### src/rtl/rgb_pwm_pkg.sv
// rgb_pwm_pkg: register map, CTRL bit positions, channel indices and the
// run-state encoding shared by the RGB PWM sequencer files.
package rgb_pwm_pkg;

    localparam logic [1:0] REG_CTRL     = 2'd0;
    localparam logic [1:0] REG_PRESCALE = 2'd1;
    localparam logic [1:0] REG_DUTY     = 2'd2;
    localparam logic [1:0] REG_FADE     = 2'd3;

    localparam int CTRL_ENABLE = 0;
    localparam int CTRL_FADE   = 1;

    localparam int DUTY_FIELD_BITS = 8;

    typedef enum logic [1:0] {
        CH_R = 2'd0,
        CH_G = 2'd1,
        CH_B = 2'd2
    } channel_e;

    typedef enum logic {
        ST_IDLE = 1'b0,
        ST_RUN  = 1'b1
    } run_state_e;

    function automatic logic [DUTY_FIELD_BITS-1:0] duty_field(input logic [23:0] duty,
                                                              input channel_e ch);
        return duty[DUTY_FIELD_BITS*int'(ch) +: DUTY_FIELD_BITS];
    endfunction

endpackage

### src/rtl/rgb_pwm_channel.sv
// rgb_pwm_channel: one colour channel -- live duty register, optional fade
// stepping toward the target, and the registered counter compare.
module rgb_pwm_channel
    import rgb_pwm_pkg::*;
#(
    parameter int PWM_BITS = 8
) (
    input  logic                clk,
    input  logic                resetn,
    input  logic                enable,
    input  logic                load,
    input  logic                fade_mode,
    input  logic                fade_step,
    input  logic [PWM_BITS-1:0] target,
    input  logic [PWM_BITS-1:0] pwm_cnt,
    output logic                pwm
);

    logic [PWM_BITS-1:0] cur_duty;

    always_ff @(posedge clk or negedge resetn) begin
        if (!resetn) begin
            cur_duty <= '0;
            pwm      <= 1'b0;
        end else if (!enable) begin
            cur_duty <= '0;
            pwm      <= 1'b0;
        end else begin
            // load is only high on a period boundary (or the run start), so
            // the compare never sees a duty change mid-period
            if (load) begin
                if (!fade_mode) begin
                    cur_duty <= target;
                end else if (fade_step && (cur_duty < target)) begin
                    cur_duty <= cur_duty + 1'b1;
                end else if (fade_step && (cur_duty > target)) begin
                    cur_duty <= cur_duty - 1'b1;
                end
            end
            pwm <= (pwm_cnt < cur_duty);
        end
    end

endmodule

### src/rtl/rgb_pwm_sequencer.sv
// rgb_pwm_sequencer: register port, prescaler, PWM period counter and fade
// divider driving three PWM channels. Fade engine built only with RGB_PWM_FADE_EN.
module rgb_pwm_sequencer
    import rgb_pwm_pkg::*;
#(
    parameter int PWM_BITS      = 8,
    parameter int PRESCALE_BITS = 16
) (
    input  logic        clk,
    input  logic        resetn,
    input  logic        bus_stb,
    input  logic        bus_we,
    input  logic [1:0]  bus_addr,
    input  logic [31:0] bus_wdata,
    output logic [31:0] bus_rdata,
    output logic        bus_ack,
    output logic        r_pwm,
    output logic        g_pwm,
    output logic        b_pwm
);

    // state   | meaning
    // ST_IDLE | counters and duties held at 0, outputs low
    // ST_RUN  | prescaler and period counter running

    run_state_e                 state;
    logic                       ctrl_enable;
    logic [PRESCALE_BITS-1:0]   prescale;
    logic [23:0]                duty;
    logic [PRESCALE_BITS-1:0]   pre_cnt;
    logic [PWM_BITS-1:0]        pwm_cnt;
    logic                       access;
    logic                       tick;
    logic                       boundary;
    logic                       start;
    logic                       load;
    logic                       fade_mode;
    logic                       fade_step;
    logic [31:0]                rd_word;
    logic [2:0]                 pwm_vec;
    logic                       unused_wdata;

`ifdef RGB_PWM_FADE_EN
    logic                       ctrl_fade;
    logic [7:0]                 fade_div;
    logic [7:0]                 fade_cnt;
`endif

    assign access       = bus_stb & ~bus_ack;
    assign unused_wdata = &{1'b0, bus_wdata[31:24]};

    always_comb begin
        rd_word = '0;
        case (bus_addr)
            REG_CTRL: begin
                rd_word[CTRL_ENABLE] = ctrl_enable;
`ifdef RGB_PWM_FADE_EN
                rd_word[CTRL_FADE] = ctrl_fade;
`endif
            end
            REG_PRESCALE: rd_word[PRESCALE_BITS-1:0] = prescale;
            REG_DUTY:     rd_word[23:0] = duty;
            REG_FADE: begin
`ifdef RGB_PWM_FADE_EN
                rd_word[7:0] = fade_div;
`else
                rd_word = '0;
`endif
            end
        endcase
    end

    always_ff @(posedge clk or negedge resetn) begin
        if (!resetn) begin
            bus_ack     <= 1'b0;
            bus_rdata   <= '0;
            ctrl_enable <= 1'b0;
            prescale    <= '0;
            duty        <= '0;
`ifdef RGB_PWM_FADE_EN
            ctrl_fade   <= 1'b0;
            fade_div    <= '0;
`endif
        end else begin
            bus_ack   <= access;
            bus_rdata <= '0;
            if (access && bus_we) begin
                case (bus_addr)
                    REG_CTRL: begin
                        ctrl_enable <= bus_wdata[CTRL_ENABLE];
`ifdef RGB_PWM_FADE_EN
                        ctrl_fade <= bus_wdata[CTRL_FADE];
`endif
                    end
                    REG_PRESCALE: prescale <= bus_wdata[PRESCALE_BITS-1:0];
                    REG_DUTY:     duty <= bus_wdata[23:0];
                    REG_FADE: begin
`ifdef RGB_PWM_FADE_EN
                        fade_div <= bus_wdata[7:0];
`endif
                    end
                endcase
            end
            if (access && !bus_we) begin
                bus_rdata <= rd_word;
            end
        end
    end

    // >= rather than == so a PRESCALE shrunk below pre_cnt wraps at once
    assign tick     = (state == ST_RUN) && ctrl_enable && (pre_cnt >= prescale);
    assign boundary = tick && (pwm_cnt == {PWM_BITS{1'b1}});
    assign start    = (state == ST_IDLE) && ctrl_enable;
    assign load     = start | boundary;

`ifdef RGB_PWM_FADE_EN
    assign fade_mode = ctrl_fade;
    assign fade_step = boundary && ctrl_fade && (fade_cnt >= fade_div);
`else
    assign fade_mode = 1'b0;
    assign fade_step = 1'b0;
`endif

    always_ff @(posedge clk or negedge resetn) begin
        if (!resetn) begin
            state   <= ST_IDLE;
            pre_cnt <= '0;
            pwm_cnt <= '0;
`ifdef RGB_PWM_FADE_EN
            fade_cnt <= '0;
`endif
        end else if (!ctrl_enable) begin
            state   <= ST_IDLE;
            pre_cnt <= '0;
            pwm_cnt <= '0;
`ifdef RGB_PWM_FADE_EN
            fade_cnt <= '0;
`endif
        end else begin
            case (state)
                ST_IDLE: begin
                    state   <= ST_RUN;
                    pre_cnt <= '0;
                    pwm_cnt <= '0;
`ifdef RGB_PWM_FADE_EN
                    fade_cnt <= '0;
`endif
                end
                ST_RUN: begin
                    if (tick) begin
                        pre_cnt <= '0;
                        pwm_cnt <= pwm_cnt + 1'b1;
                    end else begin
                        pre_cnt <= pre_cnt + 1'b1;
                    end
`ifdef RGB_PWM_FADE_EN
                    if (boundary) begin
                        fade_cnt <= fade_step ? 8'd0 : fade_cnt + 8'd1;
                    end
`endif
                end
                default: state <= ST_IDLE;
            endcase
        end
    end

    for (genvar i = 0; i < 3; i++) begin : g_ch
        logic [DUTY_FIELD_BITS-1:0] target_full;
        assign target_full = duty_field(duty, channel_e'(i));

        rgb_pwm_channel #(
            .PWM_BITS(PWM_BITS)
        ) u_channel (
            .clk      (clk),
            .resetn   (resetn),
            .enable   (ctrl_enable),
            .load     (load),
            .fade_mode(fade_mode),
            .fade_step(fade_step),
            .target   (target_full[PWM_BITS-1:0]),
            .pwm_cnt  (pwm_cnt),
            .pwm      (pwm_vec[i])
        );
    end

    assign r_pwm = pwm_vec[CH_R];
    assign g_pwm = pwm_vec[CH_G];
    assign b_pwm = pwm_vec[CH_B];

endmodule

### config.mk
export PLATFORM = asap7
export DESIGN_NAME = rgb_pwm_sequencer
export DESIGN_NICKNAME = d
export VERILOG_FILES = /design/src/rtl/rgb_pwm_pkg.sv /design/src/rtl/rgb_pwm_channel.sv /design/src/rtl/rgb_pwm_sequencer.sv
export SDC_FILE = /design/constraint.sdc
export NUM_CORES = 1
export LEC_CHECK = 0
export BUFFER_PORTS_ARGS = -buffer_cell BUFx3_ASAP7_75t_R
export CAP_MARGIN = 5
export CELL_PAD_IN_SITES_DETAIL_PLACEMENT = 0
export CELL_PAD_IN_SITES_GLOBAL_PLACEMENT = 1
export CORE_MARGIN = 0.75
export CORE_UTILIZATION = 40
export CORNER = WC
export CTS_CLUSTER_SIZE = 30
export DETAILED_ROUTE_END_ITERATION = 7
export GPL_TIMING_DRIVEN = 1
export PLACE_DENSITY_LB_ADDON = 0.25
export SYNTH_ARGS = -nofsm -noshare
export SYNTH_HDL_FRONTEND = slang
export SYNTH_SLANG_ARGS = --single-unit
### constraint.sdc
# times in ps, capacitances in fF
create_clock -name clk -period 790 [get_ports clk]
set_input_delay 39.5 -clock clk [delete_from_list [all_inputs] [get_ports clk]]
set_output_delay 39.5 -clock clk [all_outputs]
set_load 0.5 [all_outputs]
After elaboration in Yosys (flattened, before gate mapping)
Cells that the tools add are included.
{"block": "totals", "elab_cells": 61, "reg_bits": 126, "input_bits": 38, "out_inout_bits": 36}
{"block": "op_classes", "eq_ne": 6, "bitwise_logic": 4, "reduce_logical": 11, "mux": 20, "addsub": 2, "magnitude_cmp": 4}
{"operator": "8-bit two-way mux", "n": 9}
{"operator": "16-bit two-way mux", "n": 2}
{"operator": "16-bit case mux with 2 select lines", "n": 1}
{"operator": "15-bit case mux with 2 select lines", "n": 1}
{"operator": "8-bit less-than comparator", "n": 3}
{"operator": "24-bit two-way mux", "n": 1}
{"operator": "16-bit by 1-bit adder with 16-bit output, second input constant", "n": 1}
{"operator": "16-bit >= comparator", "n": 1}
{"operator": "8-bit case mux with 2 select lines", "n": 1}
{"operator": "8-bit by 1-bit adder with 8-bit output, second input constant", "n": 1}
{"operator": "8-bit equality test, second input constant", "n": 1}
{"operator": "1-bit logical AND", "n": 6}
{"operator": "2-bit AND reduction", "n": 3}
{"operator": "2-bit equality test, second input constant", "n": 2}
{"operator": "1-bit two-way mux", "n": 4}
{"operator": "1-bit case mux with 4 select lines", "n": 1}
{"operator": "3-bit by 2-bit != test with 1-bit output, second input constant", "n": 1}
{"operator": "2-bit by 1-bit equality test with 1-bit output, second input constant", "n": 1}
{"operator": "2-bit logical NOT", "n": 1}
{"operator": "2-bit by 1-bit != test with 1-bit output, second input constant", "n": 1}
{"operator": "1-bit NOT", "n": 2}
{"operator": "1-bit bitwise AND", "n": 1}
{"operator": "1-bit logical NOT", "n": 1}
{"operator": "1-bit OR", "n": 1}

Depth between registers and ports, before layout
Gate-level depths: netlist of run 1.
{"block": "depth", "word_depth": 6, "ltp_mapped": 10, "ltp_nobuf": 7}

Cells and area by module
Synthesis of run 1 repeated with hierarchy kept, for this count alone.
{"block": "hier_totals", "hier_cells": 817, "area_unflattened_um2": 111.785}
{"module": "rgb_pwm_sequencer", "area_per_inst_um2": 64.327, "cells_per_inst": 442, "instances": 1}
{"module": "rgb_pwm_channel", "area_per_inst_um2": 15.819, "cells_per_inst": 125, "instances": 3}

Worst setup path after synthesis of run 1
Ideal clock, no wire load.
{"block": "synth_timing", "kind": "register -> register", "from": "register pre_cnt[0]", "to": "register pre_cnt[14]", "synth_period_minus_slack_ps": 548.7, "path_stages_with_launch": 8, "path_buffers": 0, "required_ps": 756.6, "arrival_ps": 515.3, "setup_ps": 33.4, "path_slack_ps": 241.3, "path_cell_list": "DFFASRHQNx1 OR5x2 OR5x2 OR3x1 OR3x1 NOR2x1 XNOR2x2 AND2x4"}
{"block": "synth_between", "elab_chain_len": 5, "elab_cells_between_ends": 6, "classes_between": "add/sub: 1; order compare: 1; mux: 3; reduce/logical: 1"}
{"element": "start: declaration", "line": "rgb_pwm_sequencer.sv:30", "source": "logic [PRESCALE_BITS-1:0] pre_cnt;"}
{"element": "start signal: assignment", "line": "rgb_pwm_sequencer.sv:154", "source": "pre_cnt <= pre_cnt + 1'b1;"}
{"element": "16-bit >= comparator", "line": "rgb_pwm_sequencer.sv:111", "source": "assign tick = (state == ST_RUN) && ctrl_enable && (pre_cnt >= prescale);"}
{"element": "1-bit logical AND", "line": "rgb_pwm_sequencer.sv:111"}
{"element": "16-bit two-way mux (*)", "line": "rgb_pwm_sequencer.sv:150", "source": "if (tick) begin"}
{"element": "16-bit case mux with 2 select lines (*)", "line": "rgb_pwm_sequencer.sv:140", "source": "case (state)"}
{"element": "16-bit two-way mux (*)", "line": "rgb_pwm_sequencer.sv:132", "source": "end else if (!ctrl_enable) begin"}
Mark *: on every way between the ends. The rest lies on a longest branch, timed or not.
A chain may end at the register's enable or synchronous reset.

Final worst setup path of run 1
{"block": "layout_timing", "from": "register pre_cnt[13]", "to": "register pwm_cnt[4]"}
{"block": "layout_between", "elab_chain_len": 3}
{"element": "16-bit >= comparator", "line": "rgb_pwm_sequencer.sv:111"}
{"element": "1-bit logical AND", "line": "rgb_pwm_sequencer.sv:111"}
{"element": "3-bit by 2-bit != test with 1-bit output (no source line)"}
{"element": "end signal: assignment", "line": "rgb_pwm_sequencer.sv:152", "source": "pwm_cnt <= pwm_cnt + 1'b1;"}
{"element": "end: declaration", "line": "rgb_pwm_sequencer.sv:31", "source": "logic [PWM_BITS-1:0] pwm_cnt;"}
Every way passes these cells.

==> results of run 1 <==
## final timing paths
path / from / to / slack (ps) / cells after the start
max: pre_cnt[13]$_DFF_PN0_ / pwm_cnt[4]$_DFFE_PN0P_ / 194 / 8
min: bus_stb / bus_ack$_DFF_PN0_ / 7 / 4
max reg2reg: pre_cnt[13]$_DFF_PN0_ / pwm_cnt[4]$_DFFE_PN0P_ / 194 / 8
min reg2reg: g_ch[1].u_channel.cur_duty[1]$_DFFE_PN0P_ / g_ch[1].u_channel.cur_duty[1]$_DFFE_PN0P_ / 83 / 1
max in group asynchronous: resetn / g_ch[1].u_channel.cur_duty[0]$_DFFE_PN0P_ / 691 / 4
min in group asynchronous: resetn / bus_rdata[9]$_DFF_PN0_ / 16 / 4
## power by group through the flow
| stage | registers [mW] | clock network, mW | logic (mW) |
|---|---|---|---|
| 6_report | 0.187 | 0.157 | 0.153 |
| 5_1_grt | 0.189 | 0.164 | 0.162 |
| 4_1_cts | 0.187 | 0.159 | 0.153 |
| 3_5_place_dp | 0.189 | 0 | 0.141 |
| 3_3_place_gp | 0.188 | 0 | 0.139 |
| 2_1_floorplan | 0.181 | 0 | 0.126 |
## flip-flops by register name (all words and copies together), names as in the netlist
signal / cells
prescale: 16
bus_rdata: 24
duty: 24
g_ch.u_channel.pwm: 3
pwm_cnt: 8
bus_ack: 1
ctrl_enable: 1
g_ch.u_channel.cur_duty: 24
pre_cnt: 16
state: 1
## what timing repair did
action | CTS | global route
endpoints found under the hold margin | 114 | 2
setup buffers | 0 | 0
hold buffers | 93 | 2
## layer usage
metal  part of all wire  up-vias  track usage
M5                0.030        2      0.02156
M2                 0.39     3655       0.1823
M7                    0        -            0
M6                    0        0            0
M1                    -     2412            -
M3                 0.53      280       0.1778
M4                0.054       76      0.02370
## kinds of logic after synthesis
logic type / Yosys count / synth area share
compound gates: 163 / 0.2055
buf+inv: 118 / 0.07244
xor+xnor: 12 / 0.02163
fa+ha+maj: 8 / 0.01180
simple gates: 183 / 0.1849
flops: 118 / 0.5028
other cells: 2 / 0.0009833
## layout by cell type, fill, tap and decap left out, drive strengths merged, types with 4 or more instances in the layout
| cell | n |
|---|---|
| OR3 | 11 |
| TIELO | 8 |
| OR5 | 4 |
| OAI22 | 7 |
| MAJ | 8 |
| XNOR2 | 11 |
| AND4 | 4 |
| NAND2 | 25 |
| AO21 | 68 |
| INV | 83 |
| AND2 | 15 |
| AOI21 | 8 |
| OA211 | 32 |
| TIEHI | 118 |
| OR2 | 20 |
| OA21 | 10 |
| AO32 | 4 |
| AND3 | 15 |
| NOR2 | 85 |
| OA22 | 17 |
| DFFASRHQN | 118 |
| BUF | 185 |
## cell type report
| type | instances | area [sq um] | area share |
|---|---|---|---|
| clock buffers | 23 | 4.564 | 0.04054 |
| clock inverters | 8 | 0.7144 | 0.006347 |
| inverters | 75 | 3.281 | 0.02914 |
| multi-input cells | 366 | 37.70 | 0.3350 |
| flip-flops and latches | 118 | 44.73 | 0.3974 |
| well taps | 110 | 3.208 | 0.02850 |
| tie cells | 126 | 5.511 | 0.04896 |
| repair buffers | 162 | 12.85 | 0.1141 |
## stage by stage
| step | instances | util | hold slack, ps | power, mW |
|---|---|---|---|---|
| 2_1_floorplan | 728 | - | 11.25 | 0.3073 |
| 3_3_place_gp | 862 | 0.4530 | 73.95 | 0.3275 |
| 3_5_place_dp | 862 | 0.4530 | 74.30 | 0.3299 |
| 4_1_cts | 986 | 0.5079 | 0.9998 | 0.4988 |
| 5_1_grt | 988 | 0.5086 | 0.9329 | 0.5151 |
| 6_report | 988 | 0.5086 | 6.944 | 0.4966 |
## worst register-to-register path: stages, from the launching register on
cell and delay (ps):
DFFASRHQNx1 100, INVx1 42, OR2x2 42, AND5x1 61, AND5x1 65, OA21x2 46
BUFx2 97, OR2x2 72, AO32x1 38
==> impl_metrics.py, run 1 <==
metrics = {
    "worst_setup_path": {
        "critical_path_buf_inv_count": 2,
        "cp.required_ps": 877,
        "critPathCaptureType": "flip-flop",
        "crit_slowest_cell": "DFFASRHQNx1",
        "cp-start-kind": "flip-flop",
        "crit_chain": "INVx1 > OR2x2 > AND5x1 > AND5x1 > OA21x2 > BUFx2 > OR2x2 > AO32x1",
        "crit_family": "simple AND/OR/NAND/NOR gates",
        "critPathKind": "flip-flop to flip-flop",
        "worstPathMaxFanout": 32,
        "slowest_delay_ps": 100,
        "arrival_ps": 683,
    },
    "clock_tree": {
        "clkTransAtPathRegs_ps": 21,
        "clk_latency_ps": 123,
        "htree_num_levels": 4,
        "cts_tree": "done",
        "cts.path.max_buffers": 2,
        "clock-sinks": 118,
        "numCtsBuffers": 17,
        "clockRootBuffer": "BUFx4",
    },
    "place": {
        "port_buffers": 57,
        "post-place-ws_ps": 201.6,
        "dp.final_hpwl_um": 1209,
        "place.gp.congestion": 0.5787,
        "place_area_sq_um": 100.3,
    },
    "yosys": {
        "ys_top_cells_by_area": "DFFASRHQNx1 (50%), NOR2x1 (8.4%), AO21x1 (6.7%), OA211x2 (4.2%), INVx1 (3.7%)",
        "synth-async-reset-ratio": 1.000,
        "synth_top_cell_area_share": 0.5028,
        "seq_area_frac_synth": 0.5028,
        "post-synth-top-count-cell": "DFFASRHQNx1",
        "synth_top_flop_cell": "DFFASRHQNx1",
        "synthCells": 604,
        "synth_top_area_cell": "DFFASRHQNx1",
        "netlist_area_sq_um": 88.97,
        "synth_cell_types": 38,
        "yosys-top-cells-count": "DFFASRHQNx1 (118), NOR2x1 (85), INVx1 (75)",
        "yosysWarnings": 1,
        "ys_seq_elements": 118,
        "synth.avg_cell_area_sq_um": 0.1473,
    },
    "layout": {
        "syn_to_final_growth_pct": 26.52,
        "fin_area_sq_um": 112.6,
        "insertedDiodeCount": 0,
        "fillCellCount": 1147,
        "layout-drive-gt1-share": 0.3565,
        "layout.nets": 904,
    },
    "power": {
        "swShare": 0.3189,
        "leakage_nw": 1109,
        "total_switching_power_mw": 0.1583,
        "power_density_nw_per_um2": 4412,
        "peakVddDrop_mv": 1.538,
        "combinationalPowerShare": 0.308,
        "pwr-share-seq": 0.376,
        "internal_power_mw": 0.3371,
        "clkPwrFrac": 0.316,
    },
    "route": {
        "wl_m3_um": 927,
        "routedWlPerCell_um": 1.784,
        "wl_m2_um": 686,
        "dr_total_vias": 6425,
        "drt_pre_antenna_iters": 3,
        "drt-initial-drc-count": 160,
        "drtAntennaViolNets": 0,
        "wl_m4_um": 95,
        "vias_per_cell": 6.503,
        "drc": 0,
        "postRouteWirelength_um": 1763,
    },
    "timing": {
        "slew_viol_final": 0,
        "fin_ws_ps": 193.7,
        "final-setup-viol-count": 0,
        "rsz0062_at_grt": "no",
        "fin_tns_setup_ps": 0,
        "min_period_ps": 596.3,
        "fin_crit_sh": 0.7548,
        "hold_viol_final": 0,
        "slew-limit-headroom": 0.2517,
        "tightest_slew_ps": 239.4,
        "fmax_ghz": 1.677,
        "fin_skew_ps": 9.089,
    },
    "floorplanning": {
        "start_util": 0.4020,
        "io_pins": 74,
        "core_area_sq_um": 221.3,
        "dieHeight_um": 16.41,
        "rows": 55,
        "die_w_um": 16.41,
        "dieArea_sq_um": 269.4,
    },
    "global_route": {
        "grt_max_degree": 73,
        "grt_pass1_wl_um": 2869,
        "gr-usage-all-layers": 0.08317,
        "grt-ovfl-total": 0,
        "grt_pass1_vias": 6147,
    },
    "run_status": {
        "status": "finished clean",
    },
    "min_path": {
        "hold_class": "primary input to flip-flop",
    },
    "flow_run": {
        "maxCapViolCount": 0,
    },
}
(Power assumes the default switching activity.)
==> inputs of run 2 (changes only) <==
==> constraint.sdc (replaced) <==
# times in ps, capacitances in fF
create_clock -name clk -period 550 [get_ports clk]
set_input_delay 27.5 -clock clk [delete_from_list [all_inputs] [get_ports clk]]
set_output_delay 27.5 -clock clk [all_outputs]
set_load 0.5 [all_outputs]
==> impl_metrics.py, run 2 (synthesized netlist as in run 1, its figures left out) <==
metrics = {
    "layout": {
        "syn_to_final_growth_pct": 29.30,
        "reg_top3": "bus_rdata x24, duty x24, g_ch.u_channel.cur_duty x24",
        "layout-drive-gt1-share": 0.3812,
        "final_cell_mix": "BUFx2 (133), DFFASRHQNx1 (118), TIEHIx1 (118)",
        "final_common_cell": "BUFx2",
        "insertedDiodeCount": 0,
        "fin_area_sq_um": 115.0,
        "final_cell_count_no_fill": 1023,
        "layout.nets": 938,
    },
    "global_route": {
        "grt-ovfl-total": 0,
        "gr-usage-all-layers": 0.08670,
        "grt_pass1_vias": 6173,
        "grt_pass1_wl_um": 2968,
        "grt_max_degree": 71,
    },
    "place": {
        "dp.final_hpwl_um": 1258,
        "place.gp.congestion": 0.5608,
        "place_area_sq_um": 102.3,
        "post-place-ws_ps": 23.51,
        "port_buffers": 57,
        "place_inst": 888,
    },
    "floorplanning": {
        "rows": 55,
        "io_pins": 74,
        "start_util": 0.4020,
        "die_w_um": 16.41,
        "core_area_sq_um": 221.3,
        "dieHeight_um": 16.41,
        "dieArea_sq_um": 269.4,
    },
    "route": {
        "drt-initial-drc-count": 132,
        "vias_per_cell": 6.347,
        "routedWlPerCell_um": 1.786,
        "dr_total_vias": 6493,
        "drt_pre_antenna_iters": 4,
        "drc": 0,
        "drtAntennaViolNets": 0,
        "postRouteWirelength_um": 1827,
    },
    "worst_setup_path": {
        "cp.required_ps": 639,
        "crit_path_start": "pre_cnt[13]$_DFF_PN0_",
        "r2r_end": "g_ch[1].u_channel.cur_duty[4]$_DFFE_PN0P_",
        "ff2ff_path_depth": 8,
        "cp-start-kind": "flip-flop",
        "worstPathMaxFanout": 10,
        "r2r_start": "pre_cnt[13]$_DFF_PN0_",
        "critPathCaptureType": "flip-flop",
        "critPathKind": "flip-flop to flip-flop",
        "arrival_ps": 626,
        "reg2reg_slack_ps": 13,
    },
    "clock_tree": {
        "cts.path.max_buffers": 2,
        "clockRootBuffer": "BUFx4",
        "clk_latency_ps": 124,
        "clkTransAtPathRegs_ps": 22,
        "postCtsSetupBuffers": 0,
        "numCtsBuffers": 17,
        "clock-sinks": 118,
        "cts_tree": "done",
        "htree_num_levels": 4,
        "hold_buffers": 103,
    },
    "min_path": {
        "holdCritStartpoint": "bus_wdata[17]",
        "hold_class": "primary input to flip-flop",
        "hold_end": "duty[17]$_DFFE_PN0P_",
        "hold_path_depth": 5,
    },
    "timing": {
        "slew_viol_final": 0,
        "final-setup-viol-count": 0,
        "rsz0062_at_grt": "no",
        "fin_crit_sh": 0.9755,
        "tightest_slew_ps": 229.8,
        "fin_ws_ps": 13.50,
        "slew-limit-headroom": 0.2820,
        "min_period_ps": 536.5,
        "fmax_ghz": 1.864,
        "fin_skew_ps": 8.433,
        "hold_viol_final": 0,
        "fin_tns_setup_ps": 0,
    },
    "power": {
        "peakVddDrop_mv": 1.955,
        "leakage_nw": 1155,
        "power_density_nw_per_um2": 6255,
    },
    "flow_run": {
        "maxCapViolCount": 0,
    },
    "run_status": {
        "status": "finished clean",
    },
}
[run 2: changes by cell type in the layout (fill, tap and decap cells not counted)]
cell / delta
INVx3: +3
INVx5: +3
BUFx6f: +1
INVx4: -4
BUFx2: +32
BUFx3: +2
BUFx8: +1
INVx6: -1
BUFx10: -2
[run 2: through the flow]
| step | util | hold WS, ps | total power, mW |
|---|---|---|---|
| after floorplan | - | -0.7478 | 0.4410 |
| after global placement | 0.4620 | 62.05 | 0.4781 |
| after detailed placement | 0.4620 | 62.28 | 0.4812 |
| after CTS | 0.5198 | 7.129 | 0.7214 |
| after global routing | 0.5198 | 2.502 | 0.7449 |
| final | 0.5198 | 8.690 | 0.7195 |
[run 2: how the worst max path moves through the flow]
stage                                                            to  slack (ps)  cells past startpoint
final                     g_ch[1].u_channel.cur_duty[4]$_DFFE_PN0P_          13                      8
after floorplan                               pre_cnt[14]$_DFF_PN0_           1                      7
after global placement    g_ch[0].u_channel.cur_duty[6]$_DFFE_PN0P_          29                      8
after global routing                           pre_cnt[1]$_DFF_PN0_           2                      8
after CTS                 g_ch[1].u_channel.cur_duty[4]$_DFFE_PN0P_          17                      8
after detailed placement  g_ch[1].u_channel.cur_duty[4]$_DFFE_PN0P_          24                      8
[run 2: worst max-delay path, stage by stage (launching register included)]
cell	delay, ps
DFFASRHQNx1	98
INVx1	42
OR2x2	42
AND5x1	60
AND5x1	65
OA21x2	66
BUFx2	58
OA211x2	47
AO21x1	23
[run 2: power by group]
| group | total (mW) | switching (mW) | internal (mW) | leakage [nW] |
|---|---|---|---|---|
| Clock | 0.222 | 0.0870 | 0.135 | 102 |
| Combinational | 0.234 | 0.107 | 0.127 | 797 |
| Sequential | 0.263 | 0.0397 | 0.223 | 256 |
[run 2: metal layers]
metal	vias to the layer above	wire, um	global-route usage
M3	276	974	0.1872
M4	82	104	0.02370
M6	0	0	0
M7	-	0	0
M5	0	57	0.02479
M2	3654	690	0.1865
M1	2481	-	-
[run 2: cell type report]
cell class	instances	area, sq um
well taps	110	3.208
fillers	1135	106.3
clock inverters	9	0.7727
clock buffers	23	4.403
tie cells	126	5.511
repair buffers	196	15.43
multi-input cells	366	37.70
flip-flops and latches	118	44.73
inverters	75	3.281
==> inputs of run 3 (changes only) <==
--- a/config.mk
+++ b/config.mk
@@ -10,7 +10,7 @@
 export CELL_PAD_IN_SITES_DETAIL_PLACEMENT = 0
 export CELL_PAD_IN_SITES_GLOBAL_PLACEMENT = 1
 export CORE_MARGIN = 0.75
-export CORE_UTILIZATION = 40
+export CORE_UTILIZATION = 35
 export CORNER = WC
 export CTS_CLUSTER_SIZE = 30
 export DETAILED_ROUTE_END_ITERATION = 7
@@ -18,4 +18,6 @@
 export PLACE_DENSITY_LB_ADDON = 0.25
 export SYNTH_ARGS = -nofsm -noshare
 export SYNTH_HDL_FRONTEND = slang
+export SYNTH_HIERARCHICAL = 1
+export SYNTH_MINIMUM_KEEP_SIZE = 0
 export SYNTH_SLANG_ARGS = --single-unit
==> constraint.sdc (replaced) <==
# times in ps, capacitances in fF
create_clock -name clk -period 670 [get_ports clk]
set_input_delay 33.5 -clock clk [delete_from_list [all_inputs] [get_ports clk]]
set_output_delay 33.5 -clock clk [all_outputs]
set_load 0.5 [all_outputs]
==> impl_metrics.py, run 3 <==
metrics = {
    "worst_setup_path": {
        "crit_slowest_cell": "DFFASRHQNx1",
        "crit_end": "g_ch[2].u_channel/cur_duty[5]$_DFFE_PN0P_",
        "r2r_start": "pre_cnt[15]$_DFF_PN0_",
        "slowest_delay_ps": 99,
        "crit_cells": 12,
        "critPathKind": "flip-flop to flip-flop",
        "critPathCaptureType": "flip-flop",
        "worstPathMaxFanout": 8,
        "ff2ff_path_depth": 12,
        "reg2reg_slack_ps": 38,
        "arrival_ps": 724,
        "cp-start-kind": "flip-flop",
        "cp.required_ps": 761,
        "crit_chain": "INVx1 > OR2x2 > AND5x1 > AND3x1 > OA21x2 > NOR2x1 > OR3x1 > OAI22x1 > BUFx6f > OA211x2 > AND3x1 > AO221x2",
        "crit_family": "simple AND/OR/NAND/NOR gates",
        "r2r_end": "g_ch[2].u_channel/cur_duty[5]$_DFFE_PN0P_",
        "critical_path_buf_inv_count": 2,
        "crit_top_cell": "AND3x1",
        "crit_path_start": "pre_cnt[15]$_DFF_PN0_",
    },
    "global_route": {
        "grt_pass1_wl_um": 3620,
        "gr-usage-all-layers": 0.07639,
        "use_m3": 0.1500,
        "grt-ovfl-total": 0,
        "m2_usage": 0.1857,
        "grt_max_degree": 64,
        "top_usage_layer": "M2",
        "use_m4": 0.02241,
        "grt_pass1_vias": 7356,
    },
    "route": {
        "postRouteWirelength_um": 2266,
        "drt_pre_antenna_iters": 4,
        "wl_m4_um": 122,
        "drtAntennaViolNets": 0,
        "wl_m3_um": 1109,
        "drc": 0,
        "routedWlPerCell_um": 1.811,
        "vias_per_cell": 6.432,
        "wl_m2_um": 989,
        "dr_total_vias": 8047,
        "drt-initial-drc-count": 250,
    },
    "place": {
        "place_area_sq_um": 123.9,
        "place.gp.congestion": 0.5567,
        "port_buffers": 57,
        "post-place-ws_ps": 25.05,
        "place_inst": 1115,
        "dp.final_hpwl_um": 1619,
    },
    "timing": {
        "fin_ws_ps": 37.59,
        "rsz0062_at_grt": "no",
        "slew_viol_final": 0,
        "hold_ws_ps": 9.437,
        "slew-limit-headroom": 0.2447,
        "tightest_slew_ps": 241.7,
        "fin_skew_ps": 8.793,
        "fmax_ghz": 1.581,
        "min_period_ps": 632.4,
        "hold_viol_final": 0,
        "fin_crit_sh": 0.9439,
        "final-setup-viol-count": 0,
        "fin_tns_setup_ps": 0,
    },
    "yosys": {
        "post-synth-top-count-cell": "DFFASRHQNx1",
        "synth-async-reset-ratio": 1.000,
        "synth.avg_cell_area_sq_um": 0.1368,
        "synth_top_flop_cell": "DFFASRHQNx1",
        "seq_area_frac_synth": 0.4002,
        "synth_comb_area_leader": "simple AND/OR/NAND/NOR gates",
        "synthCells": 817,
        "synthSimpleGateAreaFrac": 0.2193,
        "netlist_area_sq_um": 111.8,
        "synth_top_cell_area_share": 0.4002,
        "synthAdderAreaFrac": 0.02426,
        "yosys-top-cells-count": "DFFASRHQNx1 (118), INVx1 (108), NOR2x1 (73)",
        "yosys.area_share.xor_xnor": 0.06469,
        "ys_seq_elements": 118,
        "yosysWarnings": 35,
        "synth_compound_gate_area_share": 0.2036,
        "ys_top_cells_by_area": "DFFASRHQNx1 (40%), NOR2x1 (5.7%), AO21x1 (5.3%), INVx1 (4.2%), AND3x1 (3.8%)",
        "synth_cell_types": 42,
        "synth_top_area_cell": "DFFASRHQNx1",
    },
    "clock_tree": {
        "cts_tree": "done",
        "clockRootBuffer": "BUFx4",
        "clock-sinks": 118,
        "clkTransAtPathRegs_ps": 23,
        "clk_latency_ps": 126,
        "cts.path.max_buffers": 2,
        "htree_num_levels": 4,
        "numCtsBuffers": 17,
    },
    "power": {
        "peakVddDrop_mv": 2.129,
        "power_density_nw_per_um2": 5480,
        "pwr-share-seq": 0.307,
        "internal_power_mw": 0.4759,
        "combinationalPowerShare": 0.451,
        "leakage_nw": 1363,
        "clkPwrFrac": 0.242,
        "total_switching_power_mw": 0.2723,
        "swShare": 0.3633,
    },
    "floorplanning": {
        "die_w_um": 19.37,
        "dieArea_sq_um": 375.2,
        "io_pins": 74,
        "dieHeight_um": 19.37,
        "rows": 65,
        "start_util": 0.3574,
        "core_area_sq_um": 312.7,
    },
    "layout": {
        "layout.nets": 1149,
        "syn_to_final_growth_pct": 22.37,
        "insertedDiodeCount": 0,
        "reg_top3": "bus_rdata x24, duty x24, g_ch.u_channel/cur_duty x24",
        "fin_area_sq_um": 136.8,
        "layout-drive-gt1-share": 0.3613,
        "final_cell_mix": "DFFASRHQNx1 (118), TIEHIx1 (118), BUFx2 (118)",
        "final_cell_count_no_fill": 1251,
    },
    "run_status": {
        "status": "finished clean",
    },
    "flow_run": {
        "maxCapViolCount": 0,
    },
    "min_path": {
        "hold_class": "primary input to flip-flop",
    },
}
-- run 3: cell count changes after synthesis, sizes merged, moves of 11 or more --
| cell | previous run | this run |
|---|---|---|
| BUF | 43 | 57 |
| AND2 | 15 | 38 |
| NOR2 | 85 | 73 |
| OR3 | 11 | 24 |
| AND3 | 15 | 49 |
| XOR2 | 1 | 12 |
| AO221 | 2 | 18 |
| NAND2 | 25 | 41 |
| OAI21 | 3 | 15 |
| INV | 75 | 111 |
| XNOR2 | 11 | 32 |
-- run 3: cell families after synthesis --
logic type                 after synthesis
DFF                                    118
xor gates and xnor gates                44
adders and majority gates               19
buffers and inverters                  168
AOI/OAI and AO/OA                      195
and+or+nand+nor                        268
other                                    5
-- run 3: worst min path at each step --
stage / start / to / slack [ps] / depth (start not counted)
after global routing: bus_wdata[17] / duty[17]$_DFFE_PN0P_ / 0.8 / 4
after CTS: bus_wdata[17] / duty[17]$_DFFE_PN0P_ / 3 / 4
final: bus_wdata[17] / duty[17]$_DFFE_PN0P_ / 9 / 4
after global placement: bus_wdata[19] / duty[19]$_DFFE_PN0P_ / 68 / 2
after detailed placement: bus_wdata[19] / duty[19]$_DFFE_PN0P_ / 68 / 2
after floorplan: resetn / bus_ack$_DFF_PN0_ / 5 / 0
-- run 3: layout make-up --
class | count | area [sq um]
Fill cell | 1654 | 176.0
Clock buffer | 20 | 3.951
Clock inverter | 12 | 1.137
Timing Repair Buffer | 181 | 14.38
Inverter | 111 | 4.899
Tie cell | 153 | 6.692
Sequential cell | 118 | 44.73
Tap cell | 130 | 3.791
Multi-Input combinational cell | 526 | 57.21
-- run 3: worst min-delay path: stages --
cell and delay [ps]:
BUFx2 19, BUFx3 21, OR5x1 28, OA21x2 26
-- run 3: metal layers --
layer | vias to the layer above | share of wire
M5 | 0 | 0.020
M3 | 294 | 0.49
M2 | 4546 | 0.44
M4 | 48 | 0.054
M7 | - | 0
M1 | 3159 | -
M6 | 0 | 0
-- run 3: what timing repair did --
item | 4_1_cts | 5_1_grt
setup endpoints to repair | 0 | 6
hold endpoints to repair | 106 | 0
setup buffers | 0 | 3
hold buffers | 101 | 0
-- run 3: per-stage QoR --
| step | total power, mW | utilization |
|---|---|---|
| after floorplan | 0.5261 | - |
| after global placement | 0.5515 | 0.3961 |
| after detailed placement | 0.5523 | 0.3961 |
| after CTS | 0.7504 | 0.4362 |
| after global routing | 0.7817 | 0.4374 |
| final | 0.7496 | 0.4374 |
-- run 3: power groups by stage --
stage                     registers [mW]  logic (mW)  clock network, mW
after floorplan                    0.202       0.325                  0
after detailed placement           0.233       0.319                  0
final                              0.230       0.338              0.181
after CTS                          0.231       0.334              0.185
after global routing               0.235       0.355              0.191
after global placement             0.233       0.318                  0
